**config.mk**
```make
export PLATFORM = ihp-sg13g2
export DESIGN_NAME = hazard_ctrl
export DESIGN_NICKNAME = d
export VERILOG_FILES = /design/src/rtl/hazard_ctrl.sv
export SDC_FILE = /design/constraint.sdc
export NUM_CORES = 1
export LEC_CHECK = 0
export BUFFER_PORTS_ARGS = -buffer_cell sg13g2_buf_2
export CAP_MARGIN = 20
export CORE_MARGIN = 20
export CORE_UTILIZATION = 40
export CTS_CLUSTER_DIAMETER = 200
export DETAILED_ROUTE_END_ITERATION = 8
export GPL_ROUTABILITY_DRIVEN = 0
export PLACE_DENSITY_LB_ADDON = 0.12
export SYNTH_ARGS = -nofsm -noshare
export SYNTH_HDL_FRONTEND = slang
export SYNTH_SLANG_ARGS = --single-unit
```
**constraint.sdc**
```tcl
create_clock -name clock -period 2.7 [get_ports clock]
set_input_delay 0.27 -clock clock [delete_from_list [all_inputs] [get_ports clock]]
set_output_delay 0.27 -clock clock [all_outputs]
set_load 0.02 [all_outputs]
```
**src/rtl/hazard_ctrl.sv**
```systemverilog
// ---------------------------------------------------------------------------
// hazard_ctrl
//
// Fetch-stage control for the 16-bit RISC pipeline. Sits between the ID/EX
// pipeline registers and the PC / PC mux / IF/ID register.
//   * Load-use hazard (load in EX writing a register the ID instruction
//     reads): holds PC and IF/ID and bubbles ID/EX for LOAD_STALL_CYCLES.
//   * Taken branch resolved in EX: redirects the PC to branch_target and
//     flushes IF/ID for FLUSH_CYCLES cycles. A branch always beats a hazard.
//   * stall_count: saturating count of cycles with pc_write=0.
//
// Ports
//   clock, reset          rising-edge clock, asynchronous active-low reset
//   id_rs, id_rt          source registers of the ID instruction
//   id_uses_rt            ID instruction actually reads id_rt
//   ex_rd, ex_mem_read    destination / is-load of the EX instruction
//   branch_taken          EX resolved a taken branch/jump this cycle
//   branch_target         redirect address from EX
//   stat_clear            synchronous clear of stall_count
//   pc_write              PC enable
//   pc_mux_control        0 = PC+2, 1 = pc_redirect
//   pc_redirect           redirect address into the PC mux
//   ifid_write            IF/ID enable
//   ifid_flush            IF/ID loads a NOP
//   idex_bubble           ID/EX loads a NOP
//   stall_count           saturating stall-cycle counter
// ---------------------------------------------------------------------------
module hazard_ctrl #(
    parameter int ADDR_W            = 16,
    parameter int REG_W             = 3,
    parameter int LOAD_STALL_CYCLES = 1,
    parameter int FLUSH_CYCLES      = 1,
    parameter int R0_ZERO           = 1
) (
    input  logic              clock,
    input  logic              reset,
    input  logic [REG_W-1:0]  id_rs,
    input  logic [REG_W-1:0]  id_rt,
    input  logic              id_uses_rt,
    input  logic [REG_W-1:0]  ex_rd,
    input  logic              ex_mem_read,
    input  logic              branch_taken,
    input  logic [ADDR_W-1:0] branch_target,
    input  logic              stat_clear,
    output logic              pc_write,
    output logic              pc_mux_control,
    output logic [ADDR_W-1:0] pc_redirect,
    output logic              ifid_write,
    output logic              ifid_flush,
    output logic              idex_bubble,
    output logic [15:0]       stall_count
);

    typedef enum logic [1:0] {
        RUN   = 2'd0,
        STALL = 2'd1,
        FLUSH = 2'd2
    } state_t;

    // Counter preloads: the event cycle itself is spent in RUN, so the
    // multi-cycle states cover the remaining N-1 cycles.
    localparam logic [2:0] STALL_INIT = 3'(LOAD_STALL_CYCLES - 1);
    localparam logic [2:0] FLUSH_INIT = 3'(FLUSH_CYCLES - 1);

    state_t      state_reg, state_next;
    logic [2:0]  cnt_reg, cnt_next;
    logic [15:0] stall_count_reg;

    // Per-bit register index comparison against the EX destination.
    logic [REG_W-1:0] rs_eq;
    logic [REG_W-1:0] rt_eq;
    logic             rs_hit;
    logic             rt_hit;
    logic             rd_valid;
    logic             load_use;

    genvar gi;
    generate
        for (gi = 0; gi < REG_W; gi++) begin : g_cmp
            assign rs_eq[gi] = ~(ex_rd[gi] ^ id_rs[gi]);
            assign rt_eq[gi] = ~(ex_rd[gi] ^ id_rt[gi]);
        end
    endgenerate

    assign rs_hit   = &rs_eq;
    assign rt_hit   = (&rt_eq) & id_uses_rt;
    // r0 is hard-wired to zero, so a load "writing" it cannot feed ID.
    assign rd_valid = (R0_ZERO == 0) || (ex_rd != '0);
    assign load_use = ex_mem_read & rd_valid & (rs_hit | rt_hit);

    assign pc_redirect = branch_target;
    assign stall_count = stall_count_reg;

    // State register
    always_ff @(posedge clock or negedge reset) begin
        if (!reset) begin
            state_reg <= RUN;
            cnt_reg   <= 3'd0;
        end else begin
            state_reg <= state_next;
            cnt_reg   <= cnt_next;
        end
    end

    // Next state and outputs
    always_comb begin
        pc_write       = 1'b1;
        pc_mux_control = 1'b0;
        ifid_write     = 1'b1;
        ifid_flush     = 1'b0;
        idex_bubble    = 1'b0;
        state_next     = state_reg;
        cnt_next       = cnt_reg;

        if (!reset) begin
            // Reset is asynchronous, so the outputs follow it immediately.
            pc_write    = 1'b0;
            ifid_write  = 1'b0;
            ifid_flush  = 1'b1;
            idex_bubble = 1'b1;
            state_next  = RUN;
            cnt_next    = 3'd0;
        end else if (branch_taken) begin
            // Redirect wins in every state; a pending stall is abandoned.
            pc_mux_control = 1'b1;
            ifid_flush     = 1'b1;
            idex_bubble    = 1'b1;
            if (FLUSH_CYCLES > 1) begin
                state_next = FLUSH;
                cnt_next   = FLUSH_INIT;
            end else begin
                state_next = RUN;
                cnt_next   = 3'd0;
            end
        end else begin
            case (state_reg)
                RUN: begin
                    if (load_use) begin
                        pc_write    = 1'b0;
                        ifid_write  = 1'b0;
                        idex_bubble = 1'b1;
                        if (LOAD_STALL_CYCLES > 1) begin
                            state_next = STALL;
                            cnt_next   = STALL_INIT;
                        end
                    end
                end
                STALL: begin
                    // ID is frozen; hazard is re-evaluated only back in RUN.
                    pc_write    = 1'b0;
                    ifid_write  = 1'b0;
                    idex_bubble = 1'b1;
                    cnt_next    = cnt_reg - 3'd1;
                    if (cnt_reg == 3'd1) begin
                        state_next = RUN;
                    end
                end
                FLUSH: begin
                    // ID holds a NOP, so load_use is meaningless here.
                    ifid_flush  = 1'b1;
                    idex_bubble = 1'b1;
                    cnt_next    = cnt_reg - 3'd1;
                    if (cnt_reg == 3'd1) begin
                        state_next = RUN;
                    end
                end
                default: begin
                    state_next = RUN;
                    cnt_next   = 3'd0;
                end
            endcase
        end
    end

    // Stall-cycle statistics; clear has priority over counting.
    always_ff @(posedge clock or negedge reset) begin
        if (!reset) begin
            stall_count_reg <= 16'd0;
        end else if (stat_clear) begin
            stall_count_reg <= 16'd0;
        end else if (!pc_write && (stall_count_reg != 16'hFFFF)) begin
            stall_count_reg <= stall_count_reg + 16'd1;
        end
    end

endmodule

```
==> metrics.csv, run 1 <==
metric;value;unit
status;finished, final reports clean;
max-fanout violation count;0;
Syn Nets;173;
Remaining Overflow, GRT;0;
Synth Flop Type;dfrbpq_1;
power density cells;213;nW/um2
main combinational cell family by area after synthesis;simple AND/OR/NAND/NOR gates;
PostCTS Resize Cnt;0;
Hold Buf Count CTS;0;
Final Critical Period;1.58;ns
maximum VDD drop;1150;uV
Yosys reg bits;16;
clk buf depth;2;
Via density;5.89;
Die Width;112;um
simple-gate share of the synthesized area;29.6;%
CP max stage cell;a221oi_1;
ratio of cells with drive above 1 in the final layout;24.0;%
Wirelength per Cell;24.1;um
critical path arrival;1.64;ns
area of the multi-input gates;1060;um2
Compound-Gate Fraction of Synth Area;6.18;%
Starting Density;42.2;%
Area Overhead vs Synth;13.2;%
GRT Total Usage;4.89;%
DR vias;984;
floorplan row count;18;
nets@finish;200;
Netlist cell types;22;
type of the tightest min-delay check;in -> async;
Worst Clk Skew;0.00395;ns
Setup Buffers After CTS;0;
CP Data Required Time;2.77;ns
filler instances;314;
number of DRC markers in iteration 0;52;
Tcrit/Tclk final;58.5;%
TritonCTS buffer count;5;
sequential cell area;784;um2
clock root cell;buf_4;
final worst slack;1.12;ns
Reg clk slew, reported paths;0.03;ns
worst-margin pin slew;0.472;ns
fmax;0.633;GHz
Synth Instances;142;
final core occ;47.8;%
number of remaining DRC errors;0;
CP startpoint kind;register;
post-synthesis xor/xnor area fraction;4.24;%
relative slew slack;81.2;%
commonest non-fill, non-tap cell in the layout;buf_2;
Max Slew Vio Count;0;
max reg flops;16;
YS warnings;1;
first-pass GRT wire length;6520;um
CP dominant cell by count;and4_1;
Max stage delay on crit path;0.40;ns
Sink Count;16;
drt first pass iters;4;
IO buf count;35;
# Taps;0;
CP top delay family;simple AND/OR/NAND/NOR gates;
WP buf/inv;1;
leakage power;166;nW
Setup WS pre-CTS;1.09;ns
Synth Cell Area;2060;um2
via count of the first global-routing pass;1048;
Routed WL;4030;um
Die H;112;um
CP max FO;8;
post-synthesis mux area share;11.5;%
total chip power;0.000495;W
Final Setup Violations;0;
CTS tree;done;
RSZ-0062 raised after global routing;false;
critical path, cell by cell;and4_1, and4_1, a221oi_1, buf_1, nand4_1, mux2_1;
ANT nets after route;0;
most frequent cells in the layout;35 x buf_2, 16 x dfrbpq_1, 15 x nor2_1, 13 x nor2b_1, 13 x mux2_1;
io pins;68;
Core Region;4870;um2
CP Class;reg -> reg;
full die area;12500;um2
Max H-tree Level;2;
sum of negative setup slack;0;ns
DPL Wire Length;3280;um
Mapped Avg Cell Area;14.5;um2
largest net degree at the start of global routing;9;
Antenna diodes;0;
initial antenna violation count;0;
final hold violation count;0;
Max Cap Viol;0;
sequential fraction of the synthesis area;38.1;%
Setup crit end kind;register;
Skew-Pair Late Insertion Delay;0.18;ns
==> synth_stat cells, drive strengths merged, types with 3 or more instances <==
master / number / area (um2)
and2: 5 / 45.4
o21ai: 3 / 27.2
dfrbpq: 16 / 784
nor2b: 13 / 118
nand3: 8 / 72.6
buf: 23 / 176
nand4: 9 / 98.0
and4: 4 / 58.1
nor2: 15 / 109
xnor2: 6 / 87.1
inv: 7 / 38.1
mux2: 13 / 236
a21oi: 5 / 45.4
and3: 3 / 38.1
nand2b: 3 / 27.2
==> report_power, final <==
group          switching [W]  internal (W)
Sequential        0.00000154      0.000323
Clock              0.0000524     0.0000677
Combinational      0.0000298     0.0000199
==> stage by stage <==
stage	hold WS [ns]	instance area [um2]	cells
6_report	0.299	2330	167
5_1_grt	0.295	2330	167
4_1_cts	0.295	2330	167
3_5_place_dp	0.320	2260	162
3_3_place_gp	0.309	2260	162
2_1_floorplan	0.349	2060	142
==> layout make-up <==
class / count / area share (%)
multi-input cells: 96 / 45.4
flip-flops and latches: 16 / 33.7
repair buffers: 43 / 16.1
clock buffers: 5 / 3.12
inverters: 7 / 1.64
==> per-layer routing <==
metal	GRT usage, %	up-vias	wire length [um]	part of all wire, %
Metal1	-	534	-	-
Metal2	13.2	418	2260	56
Metal3	6.89	32	1640	41
Metal4	0.392	0	126	3.1
Metal5	0	-	0	0
==> worst paths after layout <==
check                                            startpoint                     endpoint  slack [ns]  cells past startpoint
worst max-delay path             stall_count[2]$_DFFE_PN0P_   stall_count[9]$_DFFE_PN0P_        1.12                      6
max in group asynchronous                             reset   stall_count[8]$_DFFE_PN0P_        1.90                      3
worst max register to register   stall_count[2]$_DFFE_PN0P_   stall_count[9]$_DFFE_PN0P_        1.12                      6
worst min register to register  stall_count[15]$_DFFE_PN0P_  stall_count[15]$_DFFE_PN0P_        0.32                      2
min in group clock              stall_count[15]$_DFFE_PN0P_  stall_count[15]$_DFFE_PN0P_        0.32                      2
worst min-delay path                                  reset  stall_count[15]$_DFFE_PN0P_        0.30                      1
==> cells by family (layout without fill, tap and decap cells) <==
family                 Yosys count  after routing
flip-flops                      16             16
multiplexers                    13             13
buffers and inverters           30             55
AND/OR/NAND/NOR                 65             65
XOR/XNOR                         6              6
AO/OA/AOI/OAI                   12             12
Power figures use the tool's default switching activity.
==> run 2: changes to the inputs <==
==> constraint.sdc (replaced) <==
create_clock -name clock -period 1.65 [get_ports clock]
set_input_delay 0.165 -clock clock [delete_from_list [all_inputs] [get_ports clock]]
set_output_delay 0.165 -clock clock [all_outputs]
set_load 0.02 [all_outputs]
==> metrics.csv, run 2 (synthesized netlist as in run 1, its figures left out) <==
metric;value;unit
power density cells;347;nW/um2
most frequent cells in the layout;36 x buf_2, 16 x dfrbpq_1, 15 x nor2_1, 13 x nor2b_1, 13 x mux2_1;
Setup crit end kind;register;
Max stage delay on crit path;0.20;ns
R2R Setup Slk;0.36;ns
final worst slack;0.356;ns
sum of negative setup slack;0;ns
max reg flops;16;
number of DRC markers in iteration 0;64;
type of the tightest min-delay check;in -> async;
full die area;12500;um2
GRT Total Usage;4.86;%
final core occ;48.2;%
total chip power;0.000813;W
via count of the first global-routing pass;1073;
commonest non-fill, non-tap cell in the layout;buf_2;
first-pass GRT wire length;6560;um
Setup Buffers After CTS;0;
largest net degree at the start of global routing;9;
CP Class;reg -> reg;
ANT nets after route;0;
Starting Density;42.2;%
Max Slew Vio Count;0;
Hold Buf Count CTS;0;
CP max stage cell;dfrbpq_1;
TritonCTS buffer count;5;
CTS tree;done;
Setup WS pre-CTS;0.318;ns
Sink Count;16;
worst-margin pin slew;0.206;ns
Max Cap Viol;0;
# Taps;0;
critical path, cell by cell;and4_1, and4_1, a221oi_1, buf_1, nand4_1, mux2_1;
Die Width;112;um
final hold violation count;0;
Die H;112;um
maximum VDD drop;1640;uV
R2R cell count;6;
Via density;5.72;
Final Critical Period;1.29;ns
io pins;68;
Area Overhead vs Synth;14.0;%
nets@finish;202;
ratio of cells with drive above 1 in the final layout;24.3;%
Wirelength per Cell;23.7;um
Final Setup Violations;0;
IO buf count;35;
Reg clk slew, reported paths;0.04;ns
cell area after layout;2340;um2
Remaining Overflow, GRT;0;
Core Region;4870;um2
Worst Clk Skew;0.00444;ns
critical path arrival;1.36;ns
initial antenna violation count;0;
drt first pass iters;4;
WP buf/inv;1;
Antenna diodes;0;
placed instance area;2270;um2
FF-to-FF End;stall_count[5]$_DFFE_PN0P_;
CP top delay family;simple AND/OR/NAND/NOR gates;
number of remaining DRC errors;0;
Skew-Pair Late Insertion Delay;0.18;ns
CP max FO;8;
fmax;0.773;GHz
PostCTS Resize Cnt;0;
Tcrit/Tclk final;78.4;%
CP dominant cell by count;and4_1;
clk buf depth;2;
DR vias;966;
Routed WL;4000;um
worst r2r src;stall_count[2]$_DFFE_PN0P_;
RSZ-0062 raised after global routing;false;
CP Data Required Time;1.72;ns
relative slew slack;91.8;%
floorplan row count;18;
Max H-tree Level;2;
clock root cell;buf_4;
leakage power;164;nW
max-fanout violation count;0;
CP startpoint kind;register;
DPL Wire Length;3360;um
status;finished, final reports clean;
run 2: changes by cell type in the layout (fill, tap and decap cells not counted):
| cell | before | now |
|---|---|---|
| buf_1 | 8 | 9 |
| buf_2 | 35 | 36 |
run 2: cell type report:
cell class | instances | area, um2
multi-input cells | 96 | 1060
repair buffers | 45 | 392
flip-flops and latches | 16 | 784
inverters | 7 | 38.1
clock buffers | 5 | 72.6
fillers | 309 | 2520
run 2: report_power, final:
| part | total [W] | switching, W | internal (W) |
|---|---|---|---|
| logic | 0.0000833 | 0.0000490 | 0.0000342 |
| registers | 0.000531 | 0.00000245 | 0.000529 |
| clock network | 0.000198 | 0.0000875 | 0.000111 |
| total | 0.000813 | 0.000139 | 0.000674 |
run 2: worst max-delay path by stage:
stage                                     from                    endpoint  depth (start not counted)  slack [ns]
finish              stall_count[2]$_DFFE_PN0P_  stall_count[5]$_DFFE_PN0P_                          6        0.36
global route        stall_count[2]$_DFFE_PN0P_  stall_count[5]$_DFFE_PN0P_                          6        0.23
CTS                 stall_count[2]$_DFFE_PN0P_  stall_count[1]$_DFFE_PN0P_                          6        0.34
detailed placement                    ex_rd[0]  stall_count[5]$_DFFE_PN0P_                          7        0.32
global placement    stall_count[2]$_DFFE_PN0P_  stall_count[4]$_DFFE_PN0P_                          6        0.36
floorplan           stall_count[2]$_DFFE_PN0P_  stall_count[5]$_DFFE_PN0P_                          7        0.33
run 2: metal layers:
layer | up-vias | GRT usage (%) | wire length (um)
Metal1 | 536 | - | -
Metal2 | 404 | 12.5 | 2230
Metal3 | 26 | 7.30 | 1660
Metal4 | 0 | 0.392 | 114
Metal5 | - | 0 | 0
run 2: stage by stage:
| step | instances | hold slack [ns] |
|---|---|---|
| after floorplan | 142 | 0.262 |
| after global placement | 164 | 0.304 |
| after detailed placement | 164 | 0.324 |
| after CTS | 169 | 0.189 |
| after global routing | 169 | 0.186 |
| final | 169 | 0.191 |
==> run 3: changes to the inputs <==
--- a/config.mk
+++ b/config.mk
@@ -5,6 +5,7 @@
 export SDC_FILE = /design/constraint.sdc
 export NUM_CORES = 1
 export LEC_CHECK = 0
+export ABC_AREA = 1
 export BUFFER_PORTS_ARGS = -buffer_cell sg13g2_buf_2
 export CAP_MARGIN = 20
 export CORE_MARGIN = 20
==> constraint.sdc (replaced) <==
create_clock -name clock -period 1.05 [get_ports clock]
set_input_delay 0.105 -clock clock [delete_from_list [all_inputs] [get_ports clock]]
set_output_delay 0.105 -clock clock [all_outputs]
set_load 0.02 [all_outputs]
==> metrics.csv, run 3 <==
metric;value;unit
Syn Nets;195;
number of DRC markers in iteration 0;78;
Routed WL;4780;um
critical path, cell by cell;nand2_2, nor3_2, nand4_1, buf_1, buf_1, buf_1, buf_1, buf_1, buf_1, buf_1, buf_1, nor2_1, nor2_1, nor3_1, nand2_1, nand2_1;
Starting Density;41.7;%
Max Slew Vio Count;0;
drt first pass iters;4;
Wirelength per Cell;20.3;um
fmax;0.672;GHz
Setup WS pre-CTS;-0.434;ns
Skew-Pair Late Insertion Delay;0.18;ns
YS warnings;1;
Mapped Avg Cell Area;12.2;um2
Synth Flop Type;dfrbpq_1;
DPL Wire Length;3730;um
GRT Total Usage;5.63;%
nets@finish;267;
final hold violation count;0;
CP Class;reg -> reg;
CP dominant cell by count;buf_1;
Worst Clk Skew;0.00195;ns
IO buf count;35;
via count of the first global-routing pass;1314;
full die area;12300;um2
Final Critical Period;1.49;ns
failing checks;negative setup slack;
cell area after layout;2710;um2
area share of the largest cell type after synthesis;39.1;%
worst-margin pin slew;0.251;ns
max reg flops;16;
Synth top cells by count;36 x nand2_1, 20 x buf_1, 18 x inv_1, 18 x nand3_1, 18 x nor2_1;
RSZ-0062 raised after global routing;true;
Synth Cell Area;2000;um2
Antenna diodes;0;
sequential cell area;791;um2
Synth area leaders;dfrbpq_1 39%, nand2_1 13%, nand3_1 8.2%, buf_1 7.2%, nor3_1 6.8%;
Hold Buf Count CTS;0;
CP Data Required Time;1.12;ns
clk buf depth;2;
CP startpoint kind;register;
Die Width;111;um
final worst slack;-0.439;ns
Core Region;4800;um2
ratio of cells with drive above 1 in the final layout;28.0;%
Via density;5.33;
CTS tree;done;
CP max FO;2;
Setup crit end kind;register;
Max stage delay on crit path;0.19;ns
number of remaining DRC errors;0;
sequential fraction of the synthesis area;39.1;%
Sink Count;16;
Max H-tree Level;2;
largest net degree at the start of global routing;9;
leakage power;140;nW
most frequent cell after synthesis;nand2_1;
ANT nets after route;0;
commonest non-fill, non-tap cell in the layout;buf_1;
power density cells;505;nW/um2
status;finished, violations left;
Final Setup Violations;16;
Yosys reg bits;16;
Die H;111;um
Reg clk slew, reported paths;0.04;ns
maximum VDD drop;6830;uV
Max Cap Viol;0;
dominant cell type by area after synthesis;dfrbpq_1;
critical path arrival;1.56;ns
Synth Instances;164;
relative slew slack;90.0;%
area of the multi-input gates;1000;um2
TritonCTS buffer count;5;
filler instances;293;
clock root cell;buf_4;
io pins;68;
Area Overhead vs Synth;35.5;%
first-pass GRT wire length;7670;um
Remaining Overflow, GRT;0;
final hold slack;0.154;ns
Tcrit/Tclk final;142;%
most frequent cells in the layout;50 x buf_1, 36 x buf_2, 26 x nand2_1, 18 x nand3_1, 18 x nor2_1;
type of the tightest min-delay check;in -> async;
floorplan row count;18;
# Taps;0;
DR vias;1257;
Netlist cell types;19;
CP max stage cell;dfrbpq_2;
placed instance area;2480;um2
initial antenna violation count;0;
max-fanout violation count;0;
## run 3: changes by cell type after synthesis, moves of 5 or more
| cell | before | now |
|---|---|---|
| nand4_1 | 9 | 3 |
| mux2_1 | 13 | 0 |
| inv_1 | 7 | 18 |
| and2_1 | 5 | 0 |
| nand2_1 | 2 | 36 |
| nor3_1 | 2 | 15 |
| nand3_1 | 8 | 18 |
| nor2b_1 | 13 | 0 |
## run 3: final cells by class
| type | instances | area share, % |
|---|---|---|
| Inverter | 18 | 3.68 |
| Sequential cell | 16 | 29.1 |
| Timing Repair Buffer | 87 | 27.1 |
| Clock buffer | 7 | 3.21 |
| Multi-Input combinational cell | 108 | 36.8 |
## run 3: power by group
group / switching (W) / internal, W / total, W
clock network: 0.000153 / 0.000196 / 0.000349
logic: 0.0000993 / 0.0000767 / 0.000176
registers: 0.00000449 / 0.000841 / 0.000846
total: 0.000257 / 0.00111 / 0.00137
## run 3: what timing repair did
action,4_1_cts,5_1_grt
gates resized for setup,1,12
setup buffers,10,2
setup endpoints to repair,16,16
gates cloned,0,0
## run 3: metrics by stage
| stage | cells | util [%] | total power (W) | TNS (ns) |
|---|---|---|---|---|
| finish | 236 | 56.5 | 0.00137 | -6.45 |
| global route | 236 | 56.5 | 0.00142 | -9.03 |
| floorplan | 164 | - | 0.000965 | -8.30 |
| detailed placement | 217 | 51.7 | 0.00102 | -6.63 |
| CTS | 234 | 55.3 | 0.00137 | -6.41 |
| global placement | 217 | 51.7 | 0.00102 | -5.09 |
## run 3: logic make-up (layout without fill, tap and decap cells)
family          Yosys count  in the layout  share of synthesized area (%)
buf+inv                  40            112                           13.3
compound gates            2              2                          0.906
simple gates            100            100                           42.3
xor+xnor                  6              6                           4.35
flops                    16             16                           39.1
## run 3: per-layer routing
layer	GRT usage, %	vias up	wire (um)
Metal4	0.0395	0	57
Metal3	9.44	16	2310
Metal1	-	664	-
Metal2	13.6	577	2410
Metal5	0	-	0
## run 3: final timing paths
kind	cells past startpoint	end	start	slack (ns)
worst max-delay path	16	stall_count[8]$_DFFE_PN0P_	stall_count[0]$_DFFE_PN0P_	-0.44
worst min-delay path	1	stall_count[15]$_DFFE_PN0P_	reset	0.15
worst max register to register	16	stall_count[8]$_DFFE_PN0P_	stall_count[0]$_DFFE_PN0P_	-0.44
worst min register to register	2	stall_count[15]$_DFFE_PN0P_	stall_count[15]$_DFFE_PN0P_	0.31
max in group asynchronous	2	stall_count[9]$_DFFE_PN0P_	reset	0.57
min in group clock	0	pc_redirect[14]	branch_target[14]	0.21
## run 3: worst max-delay path: cells and delay by family, from the launching register on
kind / cells / cell delay [ns]
AND/OR/NAND/NOR: 8 / 0.64
buffers and inverters: 8 / 0.57
flip-flops: 1 / 0.19
